<file path="src/rtl/uart_tx.sv">
// uart_tx: LSB-first UART transmitter, start/data/[parity]/stop, registered outputs.
// Ports: clk, reset (sync, active-high), tx_start, data_in -> tx, tx_done, busy. Option: UART_TX_PARITY_EN.
module uart_tx #(
  parameter int LEN_DATA     = 8,
  parameter int CLKS_PER_BIT = 868
) (
  input  logic                clk,
  input  logic                reset,
  input  logic                tx_start,
  input  logic [LEN_DATA-1:0] data_in,
  output logic                tx,
  output logic                tx_done,
  output logic                busy
);

  localparam int CW = $clog2(CLKS_PER_BIT);
  localparam int IW = (LEN_DATA > 1) ? $clog2(LEN_DATA) : 1;

  localparam logic [CW-1:0] CNT_MAX = CW'(CLKS_PER_BIT - 1);
  localparam logic [CW-1:0] CNT_PRE = CW'(CLKS_PER_BIT - 2);
  localparam logic [IW-1:0] IDX_MAX = IW'(LEN_DATA - 1);

  typedef enum logic [2:0] {
    IDLE,
    START,
    DATA,
`ifdef UART_TX_PARITY_EN
    PARITY,
`endif
    STOP
  } state_t;

  state_t              state, state_n;
  logic [CW-1:0]       cnt, cnt_n;
  logic [IW-1:0]       idx, idx_n, idx_inc;
  logic [LEN_DATA-1:0] shreg, shreg_n;
  logic                tx_n, done_n, busy_n;
  logic                bit_end;

  assign bit_end = (cnt == CNT_MAX);
  assign idx_inc = idx + 1'b1;

  always_ff @(posedge clk) begin
    if (reset) begin
      state   <= IDLE;
      cnt     <= '0;
      idx     <= '0;
      shreg   <= '0;
      tx      <= 1'b1;
      tx_done <= 1'b0;
      busy    <= 1'b0;
    end else begin
      state   <= state_n;
      cnt     <= cnt_n;
      idx     <= idx_n;
      shreg   <= shreg_n;
      tx      <= tx_n;
      tx_done <= done_n;
      busy    <= busy_n;
    end
  end

  always_comb begin
    state_n = state;
    cnt_n   = cnt;
    idx_n   = idx;
    shreg_n = shreg;
    tx_n    = tx;
    done_n  = 1'b0;
    busy_n  = busy;
    unique case (state)
      IDLE: begin
        tx_n   = 1'b1;
        busy_n = 1'b0;
        cnt_n  = '0;
        idx_n  = '0;
        if (tx_start) begin
          shreg_n = data_in;
          state_n = START;
          tx_n    = 1'b0;
          busy_n  = 1'b1;
        end
      end
      START: begin
        if (bit_end) begin
          cnt_n   = '0;
          idx_n   = '0;
          state_n = DATA;
          tx_n    = shreg[0];
        end else begin
          cnt_n = cnt + 1'b1;
        end
      end
      DATA: begin
        if (bit_end) begin
          cnt_n = '0;
          if (idx == IDX_MAX) begin
`ifdef UART_TX_PARITY_EN
            state_n = PARITY;
            tx_n    = ^shreg;
`else
            state_n = STOP;
            tx_n    = 1'b1;
`endif
          end else begin
            idx_n = idx_inc;
            tx_n  = shreg[idx_inc];
          end
        end else begin
          cnt_n = cnt + 1'b1;
        end
      end
`ifdef UART_TX_PARITY_EN
      PARITY: begin
        if (bit_end) begin
          cnt_n   = '0;
          state_n = STOP;
          tx_n    = 1'b1;
        end else begin
          cnt_n = cnt + 1'b1;
        end
      end
`endif
      STOP: begin
        if (bit_end) begin
          cnt_n = '0;
          idx_n = '0;
          // A request in the tx_done cycle chains straight into the next start bit.
          if (tx_start) begin
            shreg_n = data_in;
            state_n = START;
            tx_n    = 1'b0;
            busy_n  = 1'b1;
          end else begin
            state_n = IDLE;
            tx_n    = 1'b1;
            busy_n  = 1'b0;
          end
        end else begin
          cnt_n  = cnt + 1'b1;
          // Registered pulse: raise it on the edge that enters the final stop cycle.
          done_n = (cnt == CNT_PRE);
        end
      end
      default: begin
        state_n = IDLE;
        tx_n    = 1'b1;
        busy_n  = 1'b0;
      end
    endcase
  end

endmodule

</file>
<file path="config.mk">
export PLATFORM = asap7
export DESIGN_NAME = uart_tx
export DESIGN_NICKNAME = d
export VERILOG_FILES = /design/src/rtl/uart_tx.sv
export SDC_FILE = /design/constraint.sdc
export NUM_CORES = 1
export LEC_CHECK = 0
export BUFFER_PORTS_ARGS = -buffer_cell BUFx4_ASAP7_75t_R
export CAP_MARGIN = 40
export CORE_ASPECT_RATIO = 1.25
export CORE_UTILIZATION = 40
export CORNER = BC
export CTS_CLUSTER_DIAMETER = 15
export DETAILED_ROUTE_END_ITERATION = 7
export PLACE_DENSITY = 0.69
export SLEW_MARGIN = 10
export SYNTH_ARGS = -nofsm -noshare
export SYNTH_HDL_FRONTEND = slang
export SYNTH_SLANG_ARGS = --single-unit
</file>
<file path="constraint.sdc">
# times in ps, capacitances in fF
create_clock -name clk -period 360 [get_ports clk]
set_input_delay 72 -clock clk [delete_from_list [all_inputs] [get_ports clk]]
set_output_delay 72 -clock clk [all_outputs]
set_load 3 [all_outputs]
</file>
==> impl_metrics.py, run 1 <==
metrics = {
    "sta": {
        "rsz0062_at_grt": "false",
        "min_period_ps": 226,
        "hold_viol": 0,
        "slew_headroom": 0.765,
        "fin_setup_tns_ps": 0,
        "skew_ps": 3.47,
        "tightest_slew_ps": 75.3,
        "setup_viol": 0,
        "fmax_ghz": 4.43,
        "slew_viol_final": 0,
        "min_period_over_period": 0.627,
    },
    "global_routing": {
        "grt_usage": 0.0456,
        "gr-total-overflow": 0,
        "grt_max_degree": 18,
        "grt_pass1_wl_um": 462,
        "grt_pass1_vias": 1125,
    },
    "critical_path": {
        "crit_arrival_ps": 255,
        "r2r_end": "shreg[3]$_SDFFE_PP0P_",
        "cp_max_fo": 17,
        "r2r_setup_slack_ps": 134,
        "critPathCaptureType": "flop",
        "crit_start": "cnt[5]$_SDFF_PP0_",
        "critPathRequiredTime_ps": 390,
        "crit_slowest_cell": "OR5x1",
        "reg2reg_from": "cnt[5]$_SDFF_PP0_",
        "critPathKind": "flop to flop",
        "critPathMaxStageDelay_ps": 54,
        "startpoint_type": "flop",
        "reg2reg_depth": 5,
        "cp_cell_sequence": "OR4x1 > OR5x1 > AO211x2 > NAND2x1 > OA211x2",
    },
    "final_layout": {
        "area_growth_pct": 11.3,
        "fillers": 223,
        "final_net_count": 158,
        "final_cells": 200,
        "seq_area_um2": 7.58,
        "layout_common_cells": "DFFHQNx1, NAND2x1, OA211x2, BUFx4, AND3x1",
        "multi_input_area_um2": 9.46,
        "final_common_cell": "DFFHQNx1",
        "n_antenna_cell": 0,
        "layout-drive-gt1-share": 0.329,
    },
    "synthesis": {
        "synthCells": 139,
        "ys_seq_area_frac": 0.407,
        "synthesis.nets": 150,
        "synthArstFlopShare": 0,
        "synth.distinct_cells": 22,
        "ys.flop_type": "DFFHQNx1",
        "synth_area_um2": 18.6,
        "syn_avg_cell_area_um2": 0.134,
        "synth_seq_cells": 26,
        "yosysWarningCount": 1,
    },
    "clocking": {
        "cts_root_buffer": "BUFx2",
        "cts_resized": 0,
        "clk_pin_slew_ps": 34,
        "postCtsHoldBufs": 0,
        "cts_buffer_depth": 2,
        "cts_tree": "done",
        "clk_latency_ps": 38,
        "cts_max_level": 1,
        "numCtsBuffers": 3,
        "post-cts-setup-buffers": 0,
        "cts_sinks": 26,
    },
    "routing": {
        "drt_pass1_iterations": 2,
        "wl_per_cell_um": 1.37,
        "viasPerCell": 5.90,
        "wl_m4_um": 15,
        "ant_nets": 0,
        "via_count": 1179,
        "m3_length_um": 132,
        "drc_errors": 0,
        "m2_length_um": 116,
        "drt_iter0_markers": 61,
        "drt_wl_total_um": 274,
    },
    "placed_design": {
        "routabilityCongestion": 0.492,
        "hpwl_um": 202,
        "portBuffers": 13,
        "placed_cells": 196,
    },
    "die": {
        "die_x_um": 8.10,
        "die_height_um": 9.63,
        "core_um2": 44.1,
        "rows": 27,
        "start_util": 0.422,
        "fp.dieArea_um2": 78.0,
        "ios": 14,
    },
    "worst_hold_path": {
        "worstHoldPathCells": 2,
        "hold_path_class": "input port to flop",
        "hp-start": "reset",
        "hold-path-endpoint": "busy$_SDFFE_PP0P_",
    },
    "job": {
        "cap_violations": 0,
    },
    "power_and_ir_drop": {
        "powerDensity_nw_per_um2": 9120,
        "peakVddDrop_v": 0.00191,
        "p_leak_nw": 12.0,
        "p_total_mw": 0.189,
    },
    "run_status": {
        "outcome": "finished, final reports clean",
    },
}
[where the power goes]
group / internal (mW) / leakage [nW] / switching (mW)
clock network: 0.0132 / 0.179 / 0.0348
logic: 0.0132 / 7.59 / 0.0106
registers: 0.113 / 4.23 / 0.00385
[worst max-delay path, delay by kind of cell, from the launching register on]
family           cells  cell delay (ps)
AND/OR/NAND/NOR      3              100
AO/OA/AOI/OAI        2               62
flip-flops           1               52
[Yosys cell counts, types with 3 or more instances]
library cell,number,area share
DFFHQNx1,26,0.41
AOI21x1,4,0.025
OR2x2,4,0.019
AND2x2,6,0.028
BUFx2,5,0.020
AND3x1,12,0.056
NAND2x1,20,0.094
OR3x1,5,0.023
INVx1,11,0.026
OA21x2,4,0.022
OR5x1,3,0.019
OAI21x1,4,0.025
NOR2x1,3,0.014
OA211x2,14,0.088
AOI211x1,3,0.028
OR4x1,5,0.027
[per-stage QoR]
| stage | utilization | hold slack [ps] | cell area, um2 | setup slack, ps |
|---|---|---|---|---|
| 2_1_floorplan | - | 45.6 | 18.6 | 147 |
| 3_3_place_gp | 0.463 | 44.4 | 20.4 | 141 |
| 3_5_place_dp | 0.463 | 44.3 | 20.4 | 137 |
| 4_1_cts | 0.470 | 44.6 | 20.7 | 135 |
| 5_1_grt | 0.470 | 43.8 | 20.7 | 126 |
| 6_report | 0.470 | 45.0 | 20.7 | 134 |
[layout make-up]
| class | count | share of cell area |
|---|---|---|
| Clock buffer | 3 | 0.0106 |
| Clock inverter | 1 | 0.00352 |
| Inverter | 11 | 0.0232 |
| Multi-Input combinational cell | 92 | 0.457 |
| Sequential cell | 26 | 0.366 |
| Tap cell | 54 | 0.0760 |
| Timing Repair Buffer | 13 | 0.0640 |
[layer usage]
layer | part of all wire | global-route usage | up-vias
M7 | 0 | 0 | -
M6 | 0 | 0 | 0
M5 | 0.036 | 0.0222 | 0
M4 | 0.055 | 0.0115 | 9
M3 | 0.48 | 0.0864 | 48
M2 | 0.42 | 0.103 | 627
M1 | - | - | 495
[state kept, by name, summed over array words and instances, names as in the netlist]
| signal | cells |
|---|---|
| busy | 1 |
| state | 2 |
| shreg | 8 |
| tx | 1 |
| tx_done | 1 |
| idx | 3 |
| cnt | 10 |
[how the worst max path moves through the flow]
stage / to / depth (start not counted)
global route: shreg[3]$_SDFFE_PP0P_ / 5
detailed placement: shreg[3]$_SDFFE_PP0P_ / 5
global placement: shreg[4]$_SDFFE_PP0P_ / 5
floorplan: shreg[6]$_SDFFE_PP0P_ / 8
CTS: shreg[3]$_SDFFE_PP0P_ / 5
finish: shreg[3]$_SDFFE_PP0P_ / 5
[kinds of logic (layout without fill, tap and decap cells)]
group	after synthesis	in the layout	synth area share
buffers and inverters	21	28	0.0846
and+or+nand+nor	58	58	0.281
AOI/OAI and AO/OA	32	32	0.210
DFF	26	26	0.407
xor gates and xnor gates	2	2	0.0172
Power figures use the tool's default switching activity.
==> inputs of run 2 (changes only) <==
- PLACE_DENSITY: 0.69 -> 0.71
- clock period: 360 -> 200 ps (I/O delays scaled with it)
==> impl_metrics.py, run 2 (synthesis gave the netlist of run 1 again) <==
metrics = {
    "sta": {
        "min_period_over_period": 0.996,
        "setup_ws_ps": 0.754,
        "slew_viol_final": 0,
        "tightest_slew_ps": 73.2,
        "fin_setup_tns_ps": 0,
        "slew_headroom": 0.771,
        "hold_viol": 0,
        "timing.hold.ws_ps": 15.8,
        "skew_ps": 3.54,
        "setup_viol": 0,
        "fmax_ghz": 5.02,
        "min_period_ps": 199,
        "rsz0062_at_grt": "true",
    },
    "global_routing": {
        "gr-total-overflow": 0,
        "grt_max_degree": 18,
        "grt_usage": 0.0509,
        "grt_pass1_wl_um": 506,
        "grt_pass1_vias": 1186,
    },
    "critical_path": {
        "r2r_setup_slack_ps": 0.8,
        "cp_max_fo": 6,
        "critPathKind": "flop to flop",
        "critPathCaptureType": "flop",
        "crit_arrival_ps": 228,
        "startpoint_type": "flop",
        "endpoint": "state[0]$_SDFFE_PP0P_",
        "crit_start": "cnt[9]$_SDFF_PP0_",
        "critPathRequiredTime_ps": 228,
        "reg2reg_from": "cnt[9]$_SDFF_PP0_",
        "r2r_end": "state[0]$_SDFFE_PP0P_",
        "reg2reg_depth": 6,
    },
    "clocking": {
        "numCtsBuffers": 3,
        "cts_max_level": 1,
        "cts_root_buffer": "BUFx2",
        "cts_buffer_depth": 2,
        "cts_sinks": 26,
        "clk_latency_ps": 37,
        "clk_pin_slew_ps": 31,
        "cts_tree": "done",
        "postCtsHoldBufs": 0,
    },
    "final_layout": {
        "largest_register": "cnt",
        "layout_common_cells": "DFFHQNx1, NAND2x1, OA211x2, BUFx4, BUFx3",
        "layout-drive-gt1-share": 0.386,
        "final_cells": 212,
        "largest_register_ff_count": 10,
        "final_common_cell": "DFFHQNx1",
        "area_growth_pct": 17.3,
        "reg.largest.list": "cnt x10, shreg x8, idx x3",
        "n_antenna_cell": 0,
        "final_net_count": 171,
    },
    "die": {
        "ios": 14,
        "core_um2": 44.1,
        "die_x_um": 8.10,
        "start_util": 0.422,
        "die_height_um": 9.63,
        "rows": 27,
        "fp.dieArea_um2": 78.0,
    },
    "placed_design": {
        "routabilityCongestion": 0.480,
        "hpwl_um": 228,
        "portBuffers": 13,
        "placed_cells": 208,
        "pre_cts_ws_ps": 4.22,
    },
    "routing": {
        "m3_length_um": 141,
        "drt_wl_total_um": 295,
        "m2_length_um": 118,
        "via_count": 1235,
        "ant_nets": 0,
        "drc_errors": 0,
        "drt_pass1_iterations": 2,
        "drt_iter0_markers": 55,
        "wl_m4_um": 22,
        "wl_per_cell_um": 1.39,
        "viasPerCell": 5.83,
    },
    "power_and_ir_drop": {
        "powerDensity_nw_per_um2": 15400,
        "peakVddDrop_v": 0.00340,
        "p_leak_nw": 13.7,
    },
    "job": {
        "cap_violations": 0,
    },
    "worst_hold_path": {
        "hold_path_class": "input port to flop",
    },
    "run_status": {
        "outcome": "finished, final reports clean",
    },
}
-- run 2: cell types whose count changed in the layout (fill, tap and decap cells not counted), sizes merged --
cell,before,now
BUF,16,29
INV,12,11
-- run 2: worst max-delay path: stages, from the launching register on --
cell	delay [ps]
DFFHQNx1	44
OR4x1	30
OR5x1	36
BUFx3	22
OR5x1	33
OA21x2	14
AOI211x1	10
-- run 2: report_power, final --
part           internal (mW)  leakage, nW  total (mW)  switching [mW]
clock                 0.0207        0.130      0.0774          0.0567
sequential             0.204         4.23       0.209         0.00545
combinational         0.0272         9.32      0.0492          0.0220
total                  0.252         13.7       0.336          0.0841
-- run 2: how the worst min path moves through the flow --
stage	start	end	slack (ps)	depth (start not counted)
2_1_floorplan	cnt[8]$_SDFF_PP0_	cnt[8]$_SDFF_PP0_	46	2
3_3_place_gp	busy$_SDFFE_PP0P_	busy$_SDFFE_PP0P_	45	3
3_5_place_dp	busy$_SDFFE_PP0P_	busy$_SDFFE_PP0P_	46	3
4_1_cts	reset	busy$_SDFFE_PP0P_	15	2
5_1_grt	reset	busy$_SDFFE_PP0P_	14	2
6_report	reset	busy$_SDFFE_PP0P_	16	2
-- run 2: final cells by class --
type	instances	area, um2
Timing Repair Buffer	26	2.46
Sequential cell	26	7.58
Fill cell	229	22.2
Inverter	11	0.481
Tap cell	54	1.57
Multi-Input combinational cell	92	9.52
Clock buffer	3	0.219
-- run 2: layer usage --
| metal | part of all wire | global-route usage | up-vias |
|---|---|---|---|
| M6 | 0 | 0 | 0 |
| M5 | 0.041 | 0.0217 | 0 |
| M2 | 0.40 | 0.109 | 664 |
| M7 | 0 | 0 | - |
| M1 | - | - | 520 |
| M4 | 0.075 | 0.0184 | 11 |
| M3 | 0.48 | 0.0998 | 40 |
-- run 2: timing repair --
action                                 CTS  global route
setup endpoints to repair                0             7
setup buffers                            0             1
endpoints found under the hold margin    0             0
gates resized for setup                  0             0
-- run 2: per-stage QoR --
stage / utilization / total power [mW] / instance area (um2)
detailed placement: 0.488 / 0.265 / 21.5
finish: 0.495 / 0.336 / 21.8
CTS: 0.493 / 0.337 / 21.8
global placement: 0.488 / 0.265 / 21.5
global route: 0.495 / 0.345 / 21.8
floorplan: - / 0.256 / 18.7
==> inputs of run 3 (changes only) <==
- CTS_BUF_LIST: unset -> BUFx16f_ASAP7_75t_R
==> impl_metrics.py, run 3 (synthesis gave the netlist of run 1 again) <==
metrics = {
    "critical_path": {
        "critPathKind": "flop to flop",
        "startpoint_type": "flop",
        "critPathCaptureType": "flop",
        "critPathMaxStageDelay_ps": 42,
        "cpMostUsedCell": "OR5x1",
        "critPathRequiredTime_ps": 218,
        "crit_slowest_cell": "OR5x1",
        "cp_cell_sequence": "OR4x1 > OR5x1 > BUFx3 > OR5x1 > OA21x2 > AOI211x1",
        "crit_arrival_ps": 216,
        "cp_max_fo": 5,
    },
    "clocking": {
        "clk_latency_ps": 29,
        "postCtsHoldBufs": 0,
        "numCtsBuffers": 3,
        "clk_pin_slew_ps": 9,
        "cts_root_buffer": "BUFx16f",
        "cts_sinks": 26,
        "cts_max_level": 1,
        "cts_buffer_depth": 2,
        "cts_tree": "done",
    },
    "routing": {
        "via_count": 1265,
        "drt_pass1_iterations": 2,
        "wl_per_cell_um": 1.41,
        "ant_nets": 0,
        "viasPerCell": 5.94,
        "drc_errors": 0,
        "drt_iter0_markers": 45,
        "drt_wl_total_um": 301,
    },
    "sta": {
        "timing.hold.ws_ps": 25.5,
        "slew_headroom": 0.771,
        "min_period_over_period": 0.990,
        "min_period_ps": 198,
        "rsz0062_at_grt": "true",
        "skew_ps": 1.69,
        "setup_viol": 0,
        "slew_viol_final": 0,
        "tightest_slew_ps": 73.4,
        "fmax_ghz": 5.05,
        "hold_viol": 0,
    },
    "die": {
        "start_util": 0.422,
        "die_height_um": 9.63,
        "ios": 14,
        "core_um2": 44.1,
        "rows": 27,
        "die_x_um": 8.10,
        "fp.dieArea_um2": 78.0,
    },
    "global_routing": {
        "grt_max_degree": 18,
        "gr-total-overflow": 0,
        "m3_usage": 0.102,
        "grt-busiest-layer": "M2",
        "globalRoutem2Util": 0.109,
        "grt_pass1_wl_um": 512,
        "grt_use_m4": 0.0215,
        "grt_pass1_vias": 1211,
        "grt_usage": 0.0520,
    },
    "final_layout": {
        "reg.largest.list": "cnt x10, shreg x8, idx x3",
        "fillers": 220,
        "final_util": 0.517,
        "multi_input_area_um2": 9.58,
        "n_antenna_cell": 0,
        "largest_register": "cnt",
        "area_growth_pct": 22.4,
        "final_net_count": 172,
        "postLayoutCellArea_um2": 22.8,
        "largest_register_ff_count": 10,
        "final_common_cell": "DFFHQNx1",
        "seq_area_um2": 7.58,
        "layout_common_cells": "DFFHQNx1, NAND2x1, OA211x2, BUFx4, BUFx3",
        "layout-drive-gt1-share": 0.396,
    },
    "power_and_ir_drop": {
        "p_leak_nw": 15.0,
        "peakVddDrop_v": 0.00601,
        "powerDensity_nw_per_um2": 20500,
    },
    "job": {
        "cap_violations": 0,
    },
    "placed_design": {
        "portBuffers": 13,
        "placed_area_um2": 21.5,
        "routabilityCongestion": 0.480,
        "hpwl_um": 228,
    },
    "worst_hold_path": {
        "hold_path_class": "input port to flop",
    },
    "run_status": {
        "outcome": "finished, final reports clean",
    },
}
## run 3: per-layer routing
metal | routed length [um] | part of all wire
M7 | 0 | 0
M3 | 143 | 0.48
M5 | 13 | 0.043
M4 | 25 | 0.083
M6 | 0 | 0
M2 | 119 | 0.40
## run 3: repair_timing
item                       CTS  global route
setup endpoints to repair    0             1
setup buffers                0             2
resized for setup            0             1
## run 3: worst paths after layout
kind,from,to,slack [ps],cells after the start
max,cnt[8]$_SDFF_PP0_,state[0]$_SDFFE_PP0P_,2,6
min,reset,busy$_SDFFE_PP0P_,26,2
max reg2reg,cnt[8]$_SDFF_PP0_,state[0]$_SDFFE_PP0P_,2,6
min reg2reg,busy$_SDFFE_PP0P_,busy$_SDFFE_PP0P_,45,3
## run 3: area by class of cell
class	count	share of cell area
clock buffer	3	0.0422
inverter	11	0.0211
multi-input combinational	92	0.420
sequential	26	0.333
tap	54	0.0691
timing repair buffer	27	0.115
## run 3: through the flow
stage | std cells | setup WS, ps | power (mW) | setup TNS (ps)
after floorplan | 139 | -7.68 | 0.256 | -7.68
after CTS | 211 | 4.25 | 0.468 | 0
after global placement | 208 | 5.35 | 0.265 | 0
final | 213 | 2.05 | 0.467 | 0
after global routing | 213 | -1.59 | 0.477 | -2.36
after detailed placement | 208 | 4.22 | 0.265 | 0
## run 3: worst max-delay path, delay by kind of cell (launching register included)
kind,cells,cell delay [ps]
AO/OA/AOI/OAI,2,24
buffers and inverters,1,21
flip-flops,1,38
AND/OR/NAND/NOR,3,102
## run 3: where the power goes
group | total, mW | switching [mW] | internal, mW
combinational | 0.0489 | 0.0221 | 0.0268
clock | 0.206 | 0.0692 | 0.137
sequential | 0.212 | 0.00547 | 0.206
